===== src/rtl/tangnano20kdock.sv =====
// tangnano20kdock: 8N1 UART echo dock with boot banner and status LEDs.
// Full duplex on sys_clk; a 1-byte holding register sits between RX and TX.
module tangnano20kdock #(
  parameter int CLK_HZ = 4000000,
  parameter int BAUD   = 9600
) (
  input  logic       sys_clk,
  input  logic       btn1,
  input  logic       ser_rx,
  output logic       ser_tx,
  output logic [5:0] led_n
);
  localparam int DIV = (CLK_HZ + BAUD / 2) / BAUD;
  localparam logic [15:0] BIT_END  = 16'(DIV - 1);
  localparam logic [15:0] HALF_END = 16'(DIV / 2 - 1);

  typedef enum logic [1:0] {IDLE, START, DATA, STOP} uart_st_t;

  logic rst_meta, rst_n;
  always_ff @(posedge sys_clk or negedge btn1)
    if (!btn1) {rst_meta, rst_n} <= 2'b00;
    else       {rst_meta, rst_n} <= {1'b1, rst_meta};

  logic [1:0]  us_cnt;
  logic [17:0] hb_cnt;
  always_ff @(posedge sys_clk or negedge rst_n)
    if (!rst_n) begin
      us_cnt <= '0;
      hb_cnt <= '0;
    end else begin
      us_cnt <= us_cnt + 2'd1;
      if (us_cnt == 2'd3) hb_cnt <= hb_cnt + 18'd1;
    end

  logic rx_s1, rx_s2, rx_q;
  always_ff @(posedge sys_clk or negedge rst_n)
    if (!rst_n) {rx_s1, rx_s2, rx_q} <= 3'b111;
    else        {rx_s1, rx_s2, rx_q} <= {ser_rx, rx_s1, rx_s2};

  uart_st_t    rx_st, rx_st_n;
  logic [15:0] rx_cnt, rx_cnt_n;
  logic [2:0]  rx_bit, rx_bit_n;
  logic [7:0]  rx_sh, rx_sh_n;
  logic        rx_done, rx_ferr;

  always_ff @(posedge sys_clk or negedge rst_n)
    if (!rst_n) begin
      rx_st  <= IDLE;
      rx_cnt <= '0;
      rx_bit <= '0;
      rx_sh  <= '0;
    end else begin
      rx_st  <= rx_st_n;
      rx_cnt <= rx_cnt_n;
      rx_bit <= rx_bit_n;
      rx_sh  <= rx_sh_n;
    end

  always_comb begin
    rx_st_n  = rx_st;
    rx_cnt_n = rx_cnt + 16'd1;
    rx_bit_n = rx_bit;
    rx_sh_n  = rx_sh;
    rx_done  = 1'b0;
    rx_ferr  = 1'b0;
    unique case (rx_st)
      IDLE: begin
        rx_cnt_n = '0;
        if (rx_q && !rx_s2) rx_st_n = START;
      end
      START: if (rx_cnt == HALF_END) begin
        rx_cnt_n = '0;
        rx_bit_n = '0;
        rx_st_n  = rx_s2 ? IDLE : DATA;
      end
      DATA: if (rx_cnt == BIT_END) begin
        rx_cnt_n = '0;
        rx_sh_n  = {rx_s2, rx_sh[7:1]};
        rx_bit_n = rx_bit + 3'd1;
        if (rx_bit == 3'd7) rx_st_n = STOP;
      end
      STOP: if (rx_cnt == BIT_END) begin
        rx_st_n = IDLE;
        rx_done = rx_s2;
        rx_ferr = !rx_s2;
      end
      default: rx_st_n = IDLE;
    endcase
  end

  function automatic logic [7:0] banner(input logic [2:0] i);
    case (i)
      3'd0:    banner = 8'h53;
      3'd1:    banner = 8'h43;
      3'd2:    banner = 8'h4D;
      3'd3:    banner = 8'h50;
      3'd4:    banner = 8'h0D;
      default: banner = 8'h0A;
    endcase
  endfunction

  uart_st_t    tx_st, tx_st_n;
  logic [15:0] tx_cnt, tx_cnt_n;
  logic [2:0]  tx_bit, tx_bit_n;
  logic [7:0]  tx_sh, tx_sh_n;
  logic [2:0]  ban_idx, ban_idx_n;
  logic        boot, boot_n;
  logic        hold_full, hold_take, have_ban, have_byte, load;
  logic [7:0]  hold_data;

  always_ff @(posedge sys_clk or negedge rst_n)
    if (!rst_n) begin
      tx_st   <= IDLE;
      tx_cnt  <= '0;
      tx_bit  <= '0;
      tx_sh   <= '0;
      ban_idx <= '0;
      boot    <= 1'b1;
    end else begin
      tx_st   <= tx_st_n;
      tx_cnt  <= tx_cnt_n;
      tx_bit  <= tx_bit_n;
      tx_sh   <= tx_sh_n;
      ban_idx <= ban_idx_n;
      boot    <= boot_n;
    end

  assign have_ban  = ban_idx < 3'd6;
  assign have_byte = have_ban || hold_full;

  // STOP chains straight into START so frames run back-to-back
  always_comb begin
    tx_st_n   = tx_st;
    tx_cnt_n  = tx_cnt + 16'd1;
    tx_bit_n  = tx_bit;
    tx_sh_n   = tx_sh;
    ban_idx_n = ban_idx;
    boot_n    = boot;
    load      = 1'b0;
    hold_take = 1'b0;
    unique case (tx_st)
      IDLE: if (boot) begin
        if (tx_cnt == BIT_END) begin
          boot_n = 1'b0;
          load   = have_byte;
        end
      end else begin
        tx_cnt_n = '0;
        load     = have_byte;
      end
      START: if (tx_cnt == BIT_END) begin
        tx_cnt_n = '0;
        tx_bit_n = '0;
        tx_st_n  = DATA;
      end
      DATA: if (tx_cnt == BIT_END) begin
        tx_cnt_n = '0;
        tx_sh_n  = {1'b1, tx_sh[7:1]};
        tx_bit_n = tx_bit + 3'd1;
        if (tx_bit == 3'd7) tx_st_n = STOP;
      end
      STOP: if (tx_cnt == BIT_END) begin
        tx_cnt_n = '0;
        tx_st_n  = IDLE;
        load     = have_byte;
      end
      default: tx_st_n = IDLE;
    endcase
    if (load) begin
      tx_st_n  = START;
      tx_cnt_n = '0;
      tx_sh_n  = have_ban ? banner(ban_idx) : hold_data;
      if (have_ban) ban_idx_n = ban_idx + 3'd1;
      else          hold_take = 1'b1;
    end
  end

  assign ser_tx = (tx_st == START) ? 1'b0 :
                  (tx_st == DATA)  ? tx_sh[0] : 1'b1;

  logic ferr, ovr, tog;
  always_ff @(posedge sys_clk or negedge rst_n)
    if (!rst_n) begin
      hold_full <= 1'b0;
      hold_data <= '0;
      ferr      <= 1'b0;
      ovr       <= 1'b0;
      tog       <= 1'b0;
    end else begin
      if (rx_ferr) ferr <= 1'b1;
      if (rx_done) begin
        if (hold_full && !hold_take) begin
          ovr <= 1'b1;
        end else begin
          hold_full <= 1'b1;
          hold_data <= rx_sh;
          tog       <= ~tog;
        end
      end else if (hold_take) begin
        hold_full <= 1'b0;
      end
    end

  assign led_n = {~tog, ~ovr, ~ferr, rx_st == IDLE, tx_st == IDLE, ~hb_cnt[17]};
endmodule


===== config.mk =====
export PLATFORM = asap7
export DESIGN_NAME = tangnano20kdock
export DESIGN_NICKNAME = d
export VERILOG_FILES = /design/src/rtl/tangnano20kdock.sv
export SDC_FILE = /design/constraint.sdc
export NUM_CORES = 1
export LEC_CHECK = 0
export BUFFER_PORTS_ARGS = -buffer_cell BUFx4_ASAP7_75t_R
export CORE_MARGIN = 1.5
export CORE_UTILIZATION = 58
export CORNER = BC
export DETAILED_ROUTE_END_ITERATION = 10
export GPL_ROUTABILITY_DRIVEN = 1
export PLACE_DENSITY = 0.8
export SYNTH_ARGS = -nofsm -noshare
export SYNTH_HDL_FRONTEND = slang
export SYNTH_SLANG_ARGS = --single-unit

===== constraint.sdc =====
# times in ps, capacitances in fF
create_clock -name sys_clk -period 420 [get_ports sys_clk]
set_clock_uncertainty 20 [all_clocks]
set_input_delay 84 -clock sys_clk [delete_from_list [all_inputs] [get_ports sys_clk]]
set_output_delay 84 -clock sys_clk [all_outputs]
set_load 0.5 [all_outputs]

==> results of run 1 <==
==> path summary, 6_finish.rpt <==
check | slack, ps | start | endpoint | depth (start not counted)
hold reg to reg | 11 | rx_s1 | rx_s2 | 1
max in group asynchronous | 251 | rst_n | rx_q | 2
min in group sys_clk | 11 | rx_s1 | rx_s2 | 1
setup / recovery | 102 | tx_st[1] | ser_tx | 4
hold / removal | 7 | btn1 | rst_meta | 1
setup reg to reg | 120 | us_cnt[0] | hb_cnt[15] | 6
==> critical path, delay by kind of cell (launching register included) <==
| family | cells | cell delay, ps |
|---|---|---|
| DFF | 1 | 76 |
| buffers and inverters | 2 | 53 |
| and+or+nand+nor | 1 | 26 |
| AOI/OAI and AO/OA | 1 | 7 |
==> state kept, by name, summed over array words and instances, names as in the netlist, 2 cells and up <==
name and count:
tx_bit 3, hold_data 8, tx_sh 8, rx_cnt 16
tx_st 2, hb_cnt 18, rx_bit 3, rx_sh 8
ban_idx 3, tx_cnt 16, us_cnt 2, rx_st 2
==> report_power, final <==
part           total (mW)  internal, mW  switching [mW]
clock network       0.191        0.0632           0.128
registers           0.254         0.229          0.0248
logic              0.0889        0.0375          0.0514
total               0.534         0.329           0.204
==> stage by stage <==
step                area, um2  power, mW  instances  hold slack (ps)  worst slack [ps]
finish                   79.4      0.534        625             6.67               102
detailed placement       77.9      0.349        609             11.3               124
global route             79.4      0.553        625             2.90              92.1
CTS                      79.4      0.536        625             5.06              99.7
floorplan                75.6      0.345        534             10.8               103
global placement         77.9      0.348        609             11.0               128
==> cell usage in the layout, fill, tap and decap left out, types with 4 or more instances in the layout <==
| cell | count |
|---|---|
| TIEHIx1_ASAP7_75t_R | 100 |
| DFFASRHQNx1_ASAP7_75t_R | 99 |
| AND2x2_ASAP7_75t_R | 40 |
| NAND2x1_ASAP7_75t_R | 34 |
| AND3x1_ASAP7_75t_R | 31 |
| OR3x1_ASAP7_75t_R | 24 |
| INVx1_ASAP7_75t_R | 21 |
| XOR2x2_ASAP7_75t_R | 20 |
| BUFx4_ASAP7_75t_R | 18 |
| OAI21x1_ASAP7_75t_R | 17 |
| AOI21x1_ASAP7_75t_R | 15 |
| AO21x1_ASAP7_75t_R | 14 |
| OA21x2_ASAP7_75t_R | 13 |
| AND4x1_ASAP7_75t_R | 11 |
| NOR2x1_ASAP7_75t_R | 10 |
| OR2x2_ASAP7_75t_R | 10 |
| AOI22x1_ASAP7_75t_R | 10 |
| OR5x1_ASAP7_75t_R | 8 |
| OR4x1_ASAP7_75t_R | 8 |
| AO221x1_ASAP7_75t_R | 5 |
| XNOR2x2_ASAP7_75t_R | 4 |
==> logic make-up after synthesis <==
kind of cell	count (synthesis)	share of synthesized area, %
compound gates	85	14.4
other cells	1	0.0614
simple gates	187	24.3
flops	99	52.7
fa+ha+maj	1	0.184
buf+inv	38	2.99
xor+xnor	24	5.40
==> per-layer routing <==
metal  track usage [%]  vias up  share of wire [%]
M1                   -     1630                  -
M2                16.4     2535                 40
M3                13.4      187                 52
M4                1.62       19                6.6
M5                2.28        0                2.0
M6                   0        0                  0
M7                   0        -                  0
==> final cells by class <==
type | count | area (um2) | share of cell area, %
clock buffer | 9 | 0.919 | 1.16
clock inverter | 7 | 0.627 | 0.789
inverter | 22 | 0.977 | 1.23
multi-input combinational | 297 | 31.6 | 39.7
sequential | 99 | 37.5 | 47.3
tap | 80 | 2.33 | 2.94
tie | 100 | 4.37 | 5.51
timing repair buffer | 11 | 1.09 | 1.38
==> results.txt, run 1 <==
Once detail routing completed, the nets flagged for antenna violations numbered 0. For this design, the slowest cell found on the critical path is DFFASRHQNx1_ASAP7_75t_R. The total length of routed M3 wires came out at 541 um. The final wirelength is 1050 um. Of all cell types, the one taking the most synthesized area is DFFASRHQNx1_ASAP7_75t_R. The sum of net half-perimeters after detailed placement came out at 748 um. The layout overhead on the synthesized area came out at 11.4%. The number of synthesis warnings came out at 1. The detailed-route wire length per cell came out at between 1.5 and 2 um. The share of Yosys cell area claimed by the top area cell type came out at a little over half. The maximum cell stage delay along the critical path came out at 76 ps.

The H-tree depth is 3. The average instance area after synthesis came out at approximately 0.16 um2. Counting distinct cell types in the post-synthesis netlist gives 32. The total of flip-flops plus latches after synthesis is 99.

The share of flip-flops with an asynchronous set or reset after synthesis is 100%. The max-slew violation count is 0. In this run the static leakage power is ~38 nW. The effective utilization at floorplan is 59.6%. The cell sitting at the root of the clock tree is a BUFx4_ASAP7_75t_R. The clock passes through at most 2 buffers. In the detailed route, the total length drawn on M4 is 69 um.

The via count of the first global-routing pass is 3989. The critical path is of the flip-flop to output port type. The number of top-level design ports came out at 10. Counting the buffers created by CTS gives 9. The maximum fanout along the worst path came out at 11.

The largest net degree at the start of global routing came out at 37. Counting every sink on the clock net gives 99. The detailed-route DRC error count came out at 0. The floorplan step defined a die boundary enclosing 198 um2. The floorplan die height came out at 14.1 um. The tool flagged a number of max-cap violations equal to 0. The first-pass iteration count of the detailed router is 4. The critical path launch point type is a flip-flop. The last weighted congestion value of the routability-driven placer came out at between 0.5 and 0.6. Yosys attributes the largest share of cell area to DFFASRHQNx1_ASAP7_75t_R (53%), AND2x2_ASAP7_75t_R (4.9%), XOR2x2_ASAP7_75t_R (4.5%). Of the cells placed in the final design, the portion with a size suffix greater than 1 is between 20% and 30%.

The final standard cell utilization of the core came out at 66.4%. Traced cell by cell, the critical path runs through INVx1 -> AND3x1 -> AOI21x1 -> BUFx4. The number of nets in the final layout is 543. The cell row count came out at 40. The overall via count from detail_route came out at 4371.

The worst setup path is captured at an output port. The standard cell core area is roughly 120 um2. In the synthesized netlist, the cells that appear most often are DFFASRHQNx1_ASAP7_75t_R (99), AND2x2_ASAP7_75t_R (40), NAND2x1_ASAP7_75t_R (34), AND3x1_ASAP7_75t_R (31), OR3x1_ASAP7_75t_R (24). The run finished with clean final reports.

During placement, the flow inserted port buffers numbering 9. The worst slew margin relative to its limit came out at 64.7%. The peak ir drop on the vdd network is 2.58 mV. For the pin with the worst max-slew slack, the measured transition is 113 ps. The peak clock frequency supported by timing came out at 3150 MHz. The CTS tree is built. Setup violations remaining at the end of the flow were counted as 0. The repair_antennas step left the layout with diodes totalling 0.

The wire length of the first global-routing pass is 1830 um. The sequential cell area fraction in the yosys report came out at 52.7%. The total global routing overflow is 0. The accumulated negative setup slack is 0 ps. The post-cts resize count is 0. The data arrival time of the critical path is roughly 210 ps. After clock tree synthesis, the flow added hold-fix buffers numbering 0. The shortest clock period the worst path allows after layout is 318 ps. In the post-synthesis netlist, the cell with the most instances is DFFASRHQNx1_ASAP7_75t_R. The most used flip-flop cell after synthesis is DFFASRHQNx1_ASAP7_75t_R.

The share of the clock period used by the worst path is 75.7%. The worst-skew pair later-pin latency came out at 50 ps. The number of DRC violations after detailed-routing iteration 0 came out at 89. After clock tree synthesis, the setup repair step added 0 buffers. Setup repair after global routing left no endpoint under its margin. The type of the tightest min-delay check is input port to asynchronous set/reset pin. The post-synth design cell area came out at slightly above 70 um2. The ratio of total power to cell area came out at about 6700 mW/mm2. The routed length on M2 is 415 um. After filler insertion, the fill cell instance count of the layout stands at 620. The horizontal die dimension is 14.1 um.

The via count normalized by instance count came out at 6.99. The final hold violation count is 0. The critical path required time is about 320 ps.

The number of standard cells after synthesis came out at 435. The total track usage is 6.85%. The clock-pin slew on the worst setup and hold paths is between 20 and 25 ps.
Note: power is estimated with default switching activity, not from simulation.
==> run 2: changes to the inputs <==
- CORE_UTILIZATION: 58 -> 56
- clock period: 420 -> 270 ps (I/O delays scaled with it)
==> run 2 against run 1 <==
Net effect:
- first-iteration DRC count rose by 35%
- sequential power increased by 51%
- final area increased by 5.3%
- core utilization rose by 0.86 points
- clock power increased by 61%
- setup slack worse by 95 ps
- cell count is 7.0% higher
- sequential share of layout area is 2.4 points lower
- non-clock buffer count increased by 42
- routed wire length rose by 5.7%
- critical path type is now flip-flop to flip-flop
- largest cell class unchanged
==> results.txt, run 2 (synthesis gave the netlist of run 1 again) <==
The number of DRC violations after detailed-routing iteration 0 is 120 (was 89). The kind of critical path is flip-flop to flip-flop (was flip-flop to output port). The path depth of the worst reg2reg path was 6 (unchanged).

The horizontal die dimension came out at 14.3 um (was 14.1 um). The layout overhead on the synthesized area came out at 17.4% (was 11.4%). The H-tree depth came out at 3 (unchanged).

The detailed-route wire length per cell is 1.65 um (was 1.68 um). The switching power share of the total came out at 36.7% (was 38.3%). Commonest cells after routing, fill and taps aside: TIEHIx1_ASAP7_75t_R (100), DFFASRHQNx1_ASAP7_75t_R (99), AND2x2_ASAP7_75t_R (40) (unchanged).

The kind of cell adding the most delay to the critical path is simple AND/OR/NAND/NOR gates (was flip-flops). The number of flip-flops in the largest register is 18 (unchanged). The most common cell after layout, fill and taps aside is TIEHIx1_ASAP7_75t_R (unchanged). Status: finished, final reports clean (unchanged). The worst-case clock buffer depth was 2 (unchanged).

The last weighted congestion value of the routability-driven placer is 0.515 (was 0.505). The slew at the pin closest to its max-slew limit came out at 124 ps (was 113 ps). The sum of net half-perimeters after detailed placement is 818 um (was 748 um). The overall via count from detail_route is 4486 (was 4371).

The count of cells along the worst hold path is 1. The maximum cell stage delay along the critical path came to 56 ps (was 76 ps). The final hold violation count came to 0 (unchanged). The number of cells on the critical path came out at 6 (was 4). The via count of the first global-routing pass is 4283 (was 3989). The fraction of power consumed by sequential logic is 44.4% (was 47.5%). Timing would allow up to 3810 MHz. The total die area is 204 um2 (was 198 um2).

The routed length on M4 came out at 74 um (was 69 um). The largest net degree at the start of global routing came out at 39 (was 37). The total number of clock tree sinks was 99 (unchanged). The peak ir drop on the vdd network is 6.81 mV (was 2.58 mV).

The type of the tightest min-delay check is flip-flop to flip-flop (was input port to asynchronous set/reset pin). The final count of negative-setup-slack endpoints came to 0 (unchanged). The effective utilization at floorplan was 57.3% (was 59.6%). Largest registers: hb_cnt: 18 flops, rx_cnt: 16 flops, tx_cnt: 16 flops (unchanged). The max-capacitance violation count is 0 (unchanged).

The shortest clock period the worst path allows after layout came out at 262 ps. The via count normalized by instance count came out at 6.71 (was 6.99). The ratio of total power to cell area was 10300 mW/mm2 (was 6720 mW/mm2). The total length of routed M3 wires was 613 um (was 541 um).

The clock-pin slew on the worst setup and hold paths is 22 ps (about the same). The standard cell core area is 124 um2 (was 120 um2). The cell row count is 41 (was 40). RSZ-0062 raised after global routing: no (unchanged).

The critical path required time came to 288 ps (was 316 ps). The worst slack at placement is 6.39 ps (was 124 ps). The final wirelength came out at 1110 um (was 1050 um). The combinational cell fraction of total power is 20.1% (was 16.7%).

The antenna cell count came to 0 (unchanged). The cell at the root of the clock tree was BUFx4_ASAP7_75t_R (unchanged). The routed length on M2 is 407 um (was 415 um).

The worst-skew pair later-pin latency is 50 ps (about the same). The wire length of the first global-routing pass came out at 1920 um (was 1830 um). The final worst setup slack is 7.57 ps (was 102 ps). The count of buffer and inverter cells on the critical path came out at 0 (was 2). The register ranked first by flip-flop count is hb_cnt (unchanged).

The floorplan die height came out at 14.3 um (was 14.1 um). The first-pass iteration count of the detailed router came out at 3 (was 4). The switching component of the power came to 0.317 mW (was 0.204 mW). The slowest library cell on the worst path is DFFASRHQNx1_ASAP7_75t_R (unchanged). The critical path launch point type was a flip-flop (unchanged).

The number of port buffers is 9 (unchanged). The maximum fanout along the worst path is 5 (was 11). The number of nets in the final layout is 585 (was 543). The CTS buffer count came to 9 (unchanged). The total global routing overflow was 0 (unchanged). The max-slew violation count was 0 (unchanged). The number of top-level design ports is 10 (unchanged). The share of the clock period used by the worst path came out at 97.2%. The total internal power is 0.547 mW (was 0.329 mW). The worst slew margin relative to its limit came out at 61.3% (was 64.7%). The ratio of cells with drive above 1 in the final layout came out at 29.5% (was 23.7%). The CTS tree was built (unchanged). Worst path cell trace: OR5x1 -> OR5x1 -> OR3x1 -> OR3x1 -> XOR2x2 -> AND2x2 (was INVx1 -> AND3x1 -> AOI21x1 -> BUFx4). The detailed-route DRC error count is 0 (unchanged). The clock network fraction of design power is 35.5% (was 35.8%). The data arrival time of the critical path is 280 ps (was 214 ps). The final hold slack came out at 10.1 ps (was 6.67 ps).

The leakage power is 43.2 nW (was 37.7 nW). The total track usage came to 6.88% (was 6.85%). The endpoint type of the worst setup path was a flip-flop (was output port). The number of nets with antenna violations after detailed routing is 0 (unchanged).
## run 2: changes by cell type in the layout (fill, tap and decap cells not counted), moves of 2 or more
cell	before	now
BUFx2_ASAP7_75t_R	0	7
CKINVDCx5p33_ASAP7_75t_R	0	2
BUFx3_ASAP7_75t_R	2	38
INVx5_ASAP7_75t_R	3	0
## run 2: path summary, 6_finish.rpt
kind / startpoint / end / slack (ps)
max in group asynchronous: rst_n / ovr / 118
worst max-delay path: rx_cnt[2] / rx_cnt[15] / 8
worst max register to register: rx_cnt[2] / rx_cnt[15] / 8
worst min-delay path: rst_meta / rst_n / 10
worst min register to register: rst_meta / rst_n / 10
min in group asynchronous: btn1 / rst_meta / 12
## run 2: stage by stage
stage | power (mW) | instances | setup TNS, ps | cell area [um2] | util, %
floorplan | 0.535 | 534 | -38.6 | 75.6 | -
global placement | 0.560 | 645 | 0 | 81.0 | 65.1
detailed placement | 0.564 | 645 | 0 | 81.0 | 65.1
CTS | 0.866 | 666 | 0 | 83.4 | 67.0
global route | 0.894 | 669 | 0 | 83.7 | 67.3
finish | 0.865 | 669 | 0 | 83.7 | 67.3
## run 2: final cells by class
type,count,area (um2)
tap,82,2.39
clock inverter,4,0.802
inverter,22,0.991
multi-input combinational,297,31.6
sequential,99,37.5
clock buffer,12,1.24
timing repair buffer,53,4.75
tie,100,4.37
fill,626,40.7
## run 2: power groups by stage
stage	registers (mW)	clock network, mW	logic (mW)
after floorplan	0.381	0	0.154
final	0.384	0.307	0.174
after detailed placement	0.394	0	0.170
after CTS	0.383	0.311	0.172
after global placement	0.394	0	0.166
after global routing	0.386	0.326	0.182
## run 2: timing repair
action                                 in CTS  in global routing
endpoints found under the hold margin       3                  0
setup endpoints to repair                   0                 11
setup buffers                               0                  3
hold buffers                                5                  0
gates resized for setup                     0                  2
## run 2: per-layer routing
metal	track usage (%)	up-vias	share of wire, %
M7	0	-	0
M5	1.26	0	0.99
M3	14.8	188	55
M2	15.1	2570	37
M4	2.34	14	6.7
M6	0	0	0
M1	-	1714	-
